<file path="config.mk">
export PLATFORM = asap7
export DESIGN_NAME = crop_video_axis_snk_bp_gen
export DESIGN_NICKNAME = d
export VERILOG_FILES = /design/src/rtl/crop_video_axis_snk_chk_pkg.sv /design/src/rtl/crop_video_axis_snk_bp_gen.sv
export SDC_FILE = /design/constraint.sdc
export NUM_CORES = 1
export LEC_CHECK = 0
export ABC_AREA = 1
export BUFFER_PORTS_ARGS = -buffer_cell BUFx2_ASAP7_75t_R
export CAP_MARGIN = 20
export CORE_MARGIN = 2.5
export CORE_UTILIZATION = 59
export CORNER = WC
export CTS_CLUSTER_DIAMETER = 8
export DETAILED_ROUTE_END_ITERATION = 6
export GPL_TIMING_DRIVEN = 0
export HOLD_SLACK_MARGIN = 6.0
export PLACE_DENSITY_LB_ADDON = 0.1
export SETUP_SLACK_MARGIN = 10.0
export SYNTH_ARGS = -nofsm -noshare
export SYNTH_HDL_FRONTEND = slang
export SYNTH_SLANG_ARGS = --single-unit
</file>
<file path="constraint.sdc">
# times in ps, capacitances in fF
create_clock -name clock -period 360 [get_ports clock]
set_input_delay 72 -clock clock [delete_from_list [all_inputs] [get_ports clock]]
set_output_delay 72 -clock clock [all_outputs]
set_load 2 [all_outputs]
</file>
<file path="src/rtl/crop_video_axis_snk_chk_pkg.sv">
`default_nettype none
// ============================================================================
// Module   : crop_video_axis_snk_chk_pkg
// Purpose  : Shared types and constants for the crop_video AXIS sink checker
// Revision : 1.0 - initial release
// ============================================================================
package crop_video_axis_snk_chk_pkg;

    // Frame-checker FSM states
    typedef enum logic [0:0] {
        ST_WAIT_SOF = 1'b0,
        ST_IN_FRAME = 1'b1
    } chk_state_t;

    // Backpressure generator modes (3 is reserved and behaves like 0)
    typedef enum logic [1:0] {
        BP_ALWAYS   = 2'd0,
        BP_LFSR     = 2'd1,
        BP_PERIODIC = 2'd2,
        BP_RESERVED = 2'd3
    } bp_mode_t;

    // Taps 16,14,13,11 of a right-shifting Fibonacci LFSR map to bits 0,2,3,5
    localparam logic [15:0] c_LFSR_TAP_MASK     = 16'h002D;
    localparam logic [15:0] c_LFSR_SEED_DEFAULT = 16'hACE1;

endpackage
`default_nettype wire

</file>
<file path="src/rtl/crop_video_axis_snk_bp_gen.sv">
`default_nettype none
// ============================================================================
// Module   : crop_video_axis_snk_bp_gen
// Purpose  : tready generator: always-ready, LFSR pseudo-random or periodic
// Revision : 1.0 - initial release
// ============================================================================
module crop_video_axis_snk_bp_gen
    import crop_video_axis_snk_chk_pkg::*;
(
    input  logic        clock,
    input  logic        reset,
    input  logic        i_enable,
    input  logic [1:0]  i_mode,
    input  logic [15:0] i_seed,
    output logic        o_tready
);

    logic [15:0] r_lfsr;
    logic [1:0]  r_cnt;
    logic        r_tready;
    logic        w_fb;
    logic [15:0] w_seed;

    // A zero seed would lock the LFSR, so substitute the default
    assign w_seed = (i_seed == 16'h0000) ? c_LFSR_SEED_DEFAULT : i_seed;
    assign w_fb   = ^(r_lfsr & c_LFSR_TAP_MASK);

    // LFSR, free-running phase counter and registered tready mux
    always_ff @(posedge clock or negedge reset) begin
        if (!reset) begin
            r_lfsr   <= c_LFSR_SEED_DEFAULT;
            r_cnt    <= 2'd0;
            r_tready <= 1'b0;
        end else begin
            r_cnt <= r_cnt + 2'd1;
            if (!i_enable) begin
                r_lfsr   <= w_seed;
                r_tready <= 1'b0;
            end else begin
                r_lfsr <= {w_fb, r_lfsr[15:1]};
                case (i_mode)
                    BP_LFSR:     r_tready <= r_lfsr[0];
                    BP_PERIODIC: r_tready <= (r_cnt != 2'd3);
                    default:     r_tready <= 1'b1;
                endcase
            end
        end
    end

    assign o_tready = r_tready;

endmodule
`default_nettype wire

</file>
==> flow_metrics.tcl, run 1 <==
set metrics [dict create \
    rows 18 \
    synthesis_stage_register_bit_count 19 \
    clock_tree.buffer_depth 2 \
    cp_slowest_cell "DFFASRHQNx1_ASAP7_75t_R" \
    vias 919 \
    synth_seq_area_share_pct 47.3 \
    timing.max_slew.rel_slack_pct 54.7 \
    drt-total-wl_um 269 \
    cts.htree.levels 1 \
    first_global_vias 917 \
    area_growth_syn_to_layout_pct 24.4 \
    port-buffer-count 20 \
    numCtsBuffers 3 \
    postSynthAreaPerCell_um2 0.165 \
    highest_ir_drop_seen_on_vdd_v 0.00305 \
    synth_cells 92 \
    clk_pin_slew_worst_paths_ps 51 \
    syn_area_um2 15.2 \
    power.sequential.fraction_pct 46.3 \
    synth-simple-area-share_pct 30.5 \
    diode_count 0 \
    layout_commonest_cell "BUFx2_ASAP7_75t_R" \
    start_util_pct 62.4 \
    switching_power_w 0.0000291 \
    cellInternalPower_w 0.0000723 \
    total_leakage_power_nw 164 \
    gp_routability_congestion 0.478 \
    dieWidth_um 10.1 \
    layout_worst_path_cycle_share_pct 79.4 \
    num_io_pins 22 \
    max_slew.worst_pin.slew_ps 145 \
    drive_above_1_share_pct 39.6 \
    power.combinational.fraction_pct 23.7 \
    drv.max_cap_violation_count 0 \
    yosysWarningCount 1 \
    post-route-drc-count 0 \
    timing_hold_violations_final 0 \
    run_status "finished clean" \
    setup_total_negative_slack_ps 0 \
    swShare_pct 28.7 \
    max_clock_freq_ghz 3.50 \
    critPathLaunchType "register" \
    largest_family_of_logic_cells_by_synthesized_area "simple AND/OR/NAND/NOR gates" \
    routed_via_density 5.41 \
    yosys.area.top_type_share_pct 47.3 \
    postPlaceCellArea_um2 18.5 \
    worst-path-buf-inv 2 \
    synth_fa_ha_area_share_pct 0 \
    grt_overflow_total 0 \
    post_cts.repair.setup_buffers 0 \
    numClockSinks 19 \
    layout.cells.most_common_list "BUFx2_ASAP7_75t_R (23), NOR2x1_ASAP7_75t_R (19), DFFASRHQNx1_ASAP7_75t_R (19), TIEHIx1_ASAP7_75t_R (19), AOI21x1_ASAP7_75t_R (9)" \
    grt_pass1_wl_um 445 \
    design.final.nets 156 \
    synth-xor-area-share_pct 5.27 \
    wire_per_inst_um 1.58 \
    nFillCells 134 \
    fp.coreArea_um2 24.4 \
    grt.total_usage_pct 3.49 \
    cts_repair_resize_count 0 \
    worst_ep_arrival_time_ps 214 \
    min_period_ps 286 \
    setup.worst_path.class "reg -> out" \
    max_stage_delay_ps 95 \
    synthTopCellsByArea "DFFASRHQNx1_ASAP7_75t_R (47%), NOR2x1_ASAP7_75t_R (11%), AOI21x1_ASAP7_75t_R (6.9%)" \
    drt_pass1_iterations 2 \
    chipHeight_um 10.1 \
    pwr_density_cell_nw_per_um2 5360 \
    worstPathRequired_ps 288 \
    drtAntennaViolNets 0 \
    compound_gate_fraction_of_synth_area_pct 11.5 \
    critical_path.top_delay_family "flip-flops" \
    timing.critical_path.to_type "primary output" \
    cts_tree "done" \
    clk_root_buffer_cell "BUFx2_ASAP7_75t_R" \
    first_iter_violations 20 \
    hpwlAfterDp_um 220 \
    largest_net_degree_at_the_start_of_global_routing 20 \
    power.share.clock_pct 30.0 \
    biggest_fanout_along_the_worst_timing_path 1 \
    unrepaired_setup_endpoints_after_global_routing "no" \
    slew_viol_final 0 \
    setup_violations 0 \
    clock_latency_ps 68 \
    crit_path_cell_trace "INVx1 -> BUFx2" \
    die_area_um2 102 \
    worst_hold_check_path_type "in -> async" \
    synth.distinct_cells 19 \
    hold_buffers 0 \
    worst_clock_skew_ps 6.71 \
    yosys.area.top_type "DFFASRHQNx1_ASAP7_75t_R" \
    post-route-cell-area_um2 18.9 \
]
==> worst register-to-register path: stages (launching register included) <==
cell and delay (ps):
DFFASRHQNx1_ASAP7_75t_R 116, XNOR2x2_ASAP7_75t_R 67, NAND2x1_ASAP7_75t_R 21, AOI21x1_ASAP7_75t_R 19
NOR2x1_ASAP7_75t_R 20
==> registers in the layout (all words and copies together) (netlist names) <==
register  count
o_tready      1
r_lfsr       16
r_cnt         2
==> metal layers <==
layer | GRT usage [%] | routed length, um | vias to the layer above
M1 | - | - | 354
M2 | 6.63 | 87 | 495
M3 | 6.55 | 128 | 50
M4 | 1.64 | 25 | 20
M5 | 2.35 | 27 | 0
M6 | 0 | 0 | 0
M7 | 0 | 0 | -
==> power groups by stage <==
stage,Combinational (W),Sequential [W],Clock [W]
2_1_floorplan,0.0000174,0.0000479,0
3_3_place_gp,0.0000237,0.0000482,0
3_5_place_dp,0.0000241,0.0000482,0
4_1_cts,0.0000242,0.0000471,0.0000309
5_1_grt,0.0000254,0.0000473,0.0000325
6_report,0.0000240,0.0000471,0.0000305
==> cell type report <==
cell class	instances	area [um2]	area share, %
tie cells	19	0.831	4.39
clock buffers	4	0.423	2.23
flip-flops and latches	19	7.20	38.0
plain buffers	3	0.554	2.93
well taps	36	1.05	5.54
repair buffers	20	1.46	7.70
multi-input cells	66	7.19	38.0
inverters	3	0.233	1.23
==> cell usage after synthesis, drive strengths merged <==
master,instances
DFFASRHQN,19
AOI21,9
AND2,7
NAND2,7
XNOR2,2
OR2,1
NAND3,1
TIEHI,1
XOR2,3
AND3,1
INV,3
AO21,8
BUF,3
NOR2,26
OR4,1
==> metrics by stage <==
step / util [%] / cells / hold WS (ps) / setup slack (ps) / power [W]
2_1_floorplan: - / 110 / 29.2 / 111 / 0.0000652
3_3_place_gp: 75.9 / 166 / 79.1 / 95.0 / 0.0000719
3_5_place_dp: 75.9 / 166 / 80.2 / 93.9 / 0.0000723
4_1_cts: 77.6 / 170 / 13.8 / 69.0 / 0.000102
5_1_grt: 77.6 / 170 / 11.1 / 62.1 / 0.000105
6_report: 77.6 / 170 / 13.3 / 74.1 / 0.000102
==> final timing paths <==
kind | to | start | slack [ps] | cells after the start
setup reg to reg | r_lfsr[15] | r_lfsr[0] | 91 | 4
hold / removal | r_cnt[0] | reset | 13 | 1
max in group asynchronous | r_lfsr[11] | reset | 265 | 1
hold reg to reg | r_cnt[0] | r_cnt[0] | 79 | 0
setup / recovery | o_tready | o_tready | 74 | 2
min in group clock | r_lfsr[2] | i_seed[2] | 29 | 2
==> logic make-up (layout without fill, tap and decap cells) <==
family,after synthesis,after routing
compound gates,17,17
xor+xnor,5,5
buf+inv,6,30
flops,19,19
other cells,1,19
simple gates,44,44
Note: power is estimated with default switching activity, not from simulation.
==> run 2, diff against run 1 <==
CORE_UTILIZATION = 49   (was 59)
clock period = 240 ps   (was 360 ps; I/O delays follow)
==> run 2 against run 1 <==
  * The flow now finishes with violations (negative setup slack)
  * Clock skew shrank 0.14 ps
  * Non-clock buffer count grew 15
  * Utilization shrank 6.9 points
  * Wire length grew 5.2%
  * Critical endpoint is now r_lfsr[15]
  * Highest routed layer unchanged
==> flow_metrics.tcl, run 2 (same netlist as run 1, synthesis figures left out) <==
set metrics [dict create \
    wl_m2_um 99 \
    area_growth_syn_to_layout_pct 31.2 \
    diode_count 0 \
    max_slew.worst_pin.slew_ps 153 \
    highest_ir_drop_seen_on_vdd_v 0.00410 \
    numClockSinks 19 \
    worstPathRequired_ps 281 \
    setup_ws_ps -20.0 \
    cts_tree "done" \
    first_global_vias 978 \
    worst_hold_check_path_type "in -> reg" \
    drv.max_cap_violation_count 0 \
    layout_commonest_cell "BUFx2_ASAP7_75t_R" \
    num_io_pins 22 \
    worst_clock_skew_ps 6.57 \
    setup_violations 3 \
    post-route-drc-count 0 \
    route.m4.wl_um 27 \
    cts.htree.levels 1 \
    clock_tree.buffer_depth 2 \
    drtAntennaViolNets 0 \
    first_iter_violations 13 \
    clk_root_buffer_cell "BUFx2_ASAP7_75t_R" \
    fp.coreArea_um2 28.3 \
    timing.critical_path.to_type "register" \
    final_core_util_pct 70.7 \
    instances_no_fill 187 \
    layout.cells.most_common_list "BUFx2_ASAP7_75t_R (38), NOR2x1_ASAP7_75t_R (19), DFFASRHQNx1_ASAP7_75t_R (19), TIEHIx1_ASAP7_75t_R (19), AOI21x1_ASAP7_75t_R (9)" \
    design.final.nets 171 \
    die_area_um2 112 \
    numCtsBuffers 3 \
    largest_net_degree_at_the_start_of_global_routing 20 \
    max_clock_freq_ghz 3.85 \
    unrepaired_setup_endpoints_after_global_routing "yes" \
    drive_above_1_share_pct 45.6 \
    biggest_fanout_along_the_worst_timing_path 3 \
    rows 19 \
    wire_per_inst_um 1.51 \
    drt_pass1_iterations 4 \
    grt.total_usage_pct 3.20 \
    largest_register_ff_count 16 \
    pwr_density_cell_nw_per_um2 7250 \
    run_status "complete, but fails checks" \
    worst_ep_arrival_time_ps 301 \
    total_leakage_power_nw 175 \
    failed_checks "negative setup slack" \
    clk_pin_slew_worst_paths_ps 49 \
    gp_routability_congestion 0.469 \
    vias 982 \
    clock_latency_ps 68 \
    critPathLaunchType "register" \
    hpwlAfterDp_um 216 \
    layout_worst_path_cycle_share_pct 108 \
    m3RoutedLength_um 134 \
    slew_viol_final 0 \
    min_period_ps 260 \
    routed_via_density 5.25 \
    timing.max_slew.rel_slack_pct 52.1 \
    chipHeight_um 10.6 \
    timing_hold_violations_final 0 \
    dieWidth_um 10.6 \
    start_util_pct 53.9 \
    grt_pass1_wl_um 452 \
    post-place-cells 168 \
    setup.worst_path.class "reg -> reg" \
    top_register "r_lfsr" \
    grt_overflow_total 0 \
    port-buffer-count 20 \
    drt-total-wl_um 283 \
]
-- run 2: cell count changes in the layout (fill, tap and decap cells not counted) --
cell                previous run  this run
BUFx2_ASAP7_75t_R             23        38
BUFx10_ASAP7_75t_R             1         0
BUFx3_ASAP7_75t_R              0         1
-- run 2: repair_timing --
| item | CTS | global route |
|---|---|---|
| setup buffers | 0 | 1 |
| resized for setup | 1 | 0 |
| hold endpoints to repair | 16 | 8 |
| cloned | 0 | 0 |
| pin swaps | 1 | 0 |
| setup endpoints to repair | 2 | 3 |
| hold buffers | 6 | 8 |
-- run 2: per-stage QoR --
| step | hold WS, ps | total power, W | worst slack [ps] | cell area [um2] | TNS (ps) |
|---|---|---|---|---|---|
| 2_1_floorplan | 5.16 | 0.0000978 | -5.99 | 16.0 | -5.99 |
| 3_3_place_gp | 77.9 | 0.000108 | -22.1 | 18.6 | -22.1 |
| 5_1_grt | 6.38 | 0.000151 | -27.1 | 20.0 | -69.6 |
| 3_5_place_dp | 79.4 | 0.000108 | -19.5 | 18.6 | -19.5 |
| 4_1_cts | 7.07 | 0.000144 | -25.7 | 19.3 | -47.6 |
| 6_report | 9.19 | 0.000145 | -20.0 | 20.0 | -48.0 |
-- run 2: area by class of cell --
| class | instances | area, um2 |
|---|---|---|
| plain buffers | 3 | 0.554 |
| fillers | 156 | 8.28 |
| tie cells | 19 | 0.831 |
| inverters | 3 | 0.233 |
| flip-flops and latches | 19 | 7.20 |
| repair buffers | 35 | 2.57 |
| well taps | 38 | 1.11 |
| clock buffers | 4 | 0.292 |
| multi-input cells | 66 | 7.19 |
-- run 2: worst paths after layout --
path,startpoint,end,slack (ps),cells past startpoint
worst min-delay path,i_seed[11],r_lfsr[11],9,3
max in group asynchronous,reset,r_lfsr[15],140,2
worst max register to register,r_lfsr[0],r_lfsr[15],-20,4
worst max-delay path,r_lfsr[0],r_lfsr[15],-20,4
min in group asynchronous,reset,r_cnt[1],16,2
worst min register to register,r_cnt[0],r_cnt[0],80,0
-- run 2: routing by layer --
layer,up-vias,global-route usage [%],part of all wire (%)
M7,-,0,0
M6,0,0,0
M5,0,1.93,7.8
M4,15,1.73,9.5
M3,52,5.71,47
M2,531,6.41,35
M1,384,-,-
-- run 2: worst max-delay path, stage by stage (launching register included) --
cell and delay [ps]:
DFFASRHQNx1_ASAP7_75t_R 112, XNOR2x2_ASAP7_75t_R 64, NAND2x1_ASAP7_75t_R 18, AOI21x1_ASAP7_75t_R 18, NOR2x1_ASAP7_75t_R 20
-- run 2: power by group --
group / switching, W / leakage, nW / internal (W)
sequential: 0.00000352 / 47.7 / 0.0000669
combinational: 0.0000190 / 124 / 0.0000204
clock: 0.0000215 / 3.77 / 0.0000132
==> run 3, diff against run 2 <==
GPL_TIMING_DRIVEN = default   (was 0)
==> run 3 against run 2 <==
  * The run still ends with negative setup slack unresolved
  * Global-route usage down 0.094 points
  * Sequential power about the same
  * Register-to-register slack barely moved
  * Utilization did not move
  * Critical path type unchanged
  * Critical path depth unchanged
==> flow_metrics.tcl, run 3 (same netlist as run 1, synthesis figures left out) <==
set metrics [dict create \
    run_status "complete, but fails checks" \
    failed_checks "negative setup slack" \
    numCtsBuffers 3 \
    worst_hold_check_path_type "in -> reg" \
    worst_ep_arrival_time_ps 301 \
    nFillCells 160 \
    largest_register_ff_count 16 \
    critPathLaunchType "register" \
    max_clock_freq_ghz 3.86 \
    grt.busiest_layer "M2" \
    cts_tree "done" \
    layout_commonest_cell "BUFx2_ASAP7_75t_R" \
    chipHeight_um 10.6 \
    drive_above_1_share_pct 47.1 \
    timing_hold_violations_final 0 \
    first_global_vias 959 \
    setup.worst_path.class "reg -> reg" \
    grt_overflow_total 0 \
    wl_m2_um 103 \
    layout.cells.most_common_list "BUFx2_ASAP7_75t_R (42), NOR2x1_ASAP7_75t_R (19), DFFASRHQNx1_ASAP7_75t_R (19), TIEHIx1_ASAP7_75t_R (19), AOI21x1_ASAP7_75t_R (9)" \
    worstPathRequired_ps 281 \
    rows 19 \
    clock_latency_ps 67 \
    total_leakage_power_nw 172 \
    timing.critical_path.to_type "register" \
    dieWidth_um 10.6 \
    post-route-drc-count 0 \
    numClockSinks 19 \
    largest_net_degree_at_the_start_of_global_routing 20 \
    pwr_density_cell_nw_per_um2 7260 \
    area_growth_syn_to_layout_pct 31.2 \
    vias 972 \
    whs_ps 9.91 \
    final-seq-area_um2 7.20 \
    first_iter_violations 36 \
    hpwlAfterDp_um 214 \
    max_slew.worst_pin.slew_ps 148 \
    slew_viol_final 0 \
    gr_m4_demand_resource_pct 1.88 \
    gp_routability_congestion 0.476 \
    grt.total_usage_pct 3.11 \
    multi_input_area_um2 7.19 \
    drv.max_cap_violation_count 0 \
    start_util_pct 53.9 \
    grt_use_m2_pct 6.25 \
    fp.coreArea_um2 28.3 \
    clk_root_buffer_cell "BUFx2_ASAP7_75t_R" \
    design.final.nets 175 \
    min_period_ps 259 \
    top_register "r_lfsr" \
    layout_worst_path_cycle_share_pct 108 \
    unrepaired_setup_endpoints_after_global_routing "yes" \
    timing.max_slew.rel_slack_pct 53.8 \
    die_area_um2 112 \
    drt-total-wl_um 270 \
    routed_via_density 5.09 \
    m3RoutedLength_um 111 \
    num_io_pins 22 \
    setup_ws_ps -19.1 \
    biggest_fanout_along_the_worst_timing_path 3 \
    clk_pin_slew_worst_paths_ps 50 \
    drt_pass1_iterations 2 \
    worst_clock_skew_ps 5.92 \
    port-buffer-count 21 \
    wire_per_inst_um 1.41 \
    totalPowerFinal_w 0.000145 \
    clock_tree.buffer_depth 2 \
    diode_count 0 \
    grt_pass1_wl_um 438 \
    groute.layer.m3.usage_pct 5.28 \
    cts.htree.levels 1 \
    drtAntennaViolNets 0 \
    route.m4.wl_um 28 \
    highest_ir_drop_seen_on_vdd_v 0.00444 \
    setup_violations 2 \
]
[run 3: cell type report]
cell class                 count  share of cell area [%]
tap                           38                    5.55
inverter                       3                    1.17
tie                           19                    4.16
multi-input combinational     66                    36.0
sequential                    19                    36.1
timing repair buffer          42                    15.6
clock buffer                   4                    1.46
[run 3: per-layer routing]
layer | vias to the layer above | share of wire (%)
M1 | 392 | -
M2 | 523 | 38
M3 | 41 | 41
M4 | 16 | 10
M5 | 0 | 9.6
M6 | 0 | 0
M7 | - | 0
[run 3: path summary, 6_finish.rpt]
path	startpoint	endpoint	slack (ps)	cells after the start
worst max-delay path	r_lfsr[0]	r_lfsr[15]	-19	4
worst min-delay path	i_seed[11]	r_lfsr[11]	10	3
worst max register to register	r_lfsr[0]	r_lfsr[15]	-19	4
worst min register to register	r_cnt[0]	r_cnt[0]	80	0
max in group asynchronous	reset	r_lfsr[13]	144	2
min in group asynchronous	reset	r_cnt[0]	12	2
[run 3: repair_timing]
action | 4_1_cts | 5_1_grt
resized for setup | 2 | 2
setup endpoints to repair | 3 | 5
hold buffers | 7 | 1
setup buffers | 1 | 0
hold endpoints to repair | 17 | 1
pin swaps | 4 | 4
[run 3: metrics by stage]
step | TNS [ps] | instances | setup WS [ps] | utilization (%) | instance area (um2)
after global placement | -17.1 | 179 | -16.1 | 67.4 | 19.0
after global routing | -58.1 | 191 | -28.6 | 70.7 | 20.0
after detailed placement | -22.1 | 179 | -14.6 | 67.4 | 19.0
after CTS | -56.4 | 191 | -20.7 | 70.6 | 19.9
after floorplan | -5.99 | 110 | -5.99 | - | 16.0
final | -35.5 | 191 | -19.1 | 70.7 | 20.0
[run 3: worst max-delay path, stage by stage, from the launching register on]
cell	delay, ps
DFFASRHQNx1_ASAP7_75t_R	111
XNOR2x2_ASAP7_75t_R	65
NAND2x1_ASAP7_75t_R	21
AOI21x1_ASAP7_75t_R	18
NOR2x1_ASAP7_75t_R	18
[run 3: where the power goes]
part / switching (W) / leakage, nW / total (W) / internal, W
sequential: 0.00000325 / 47.7 / 0.0000702 / 0.0000669
combinational: 0.0000191 / 120 / 0.0000398 / 0.0000205
clock: 0.0000219 / 3.77 / 0.0000351 / 0.0000132
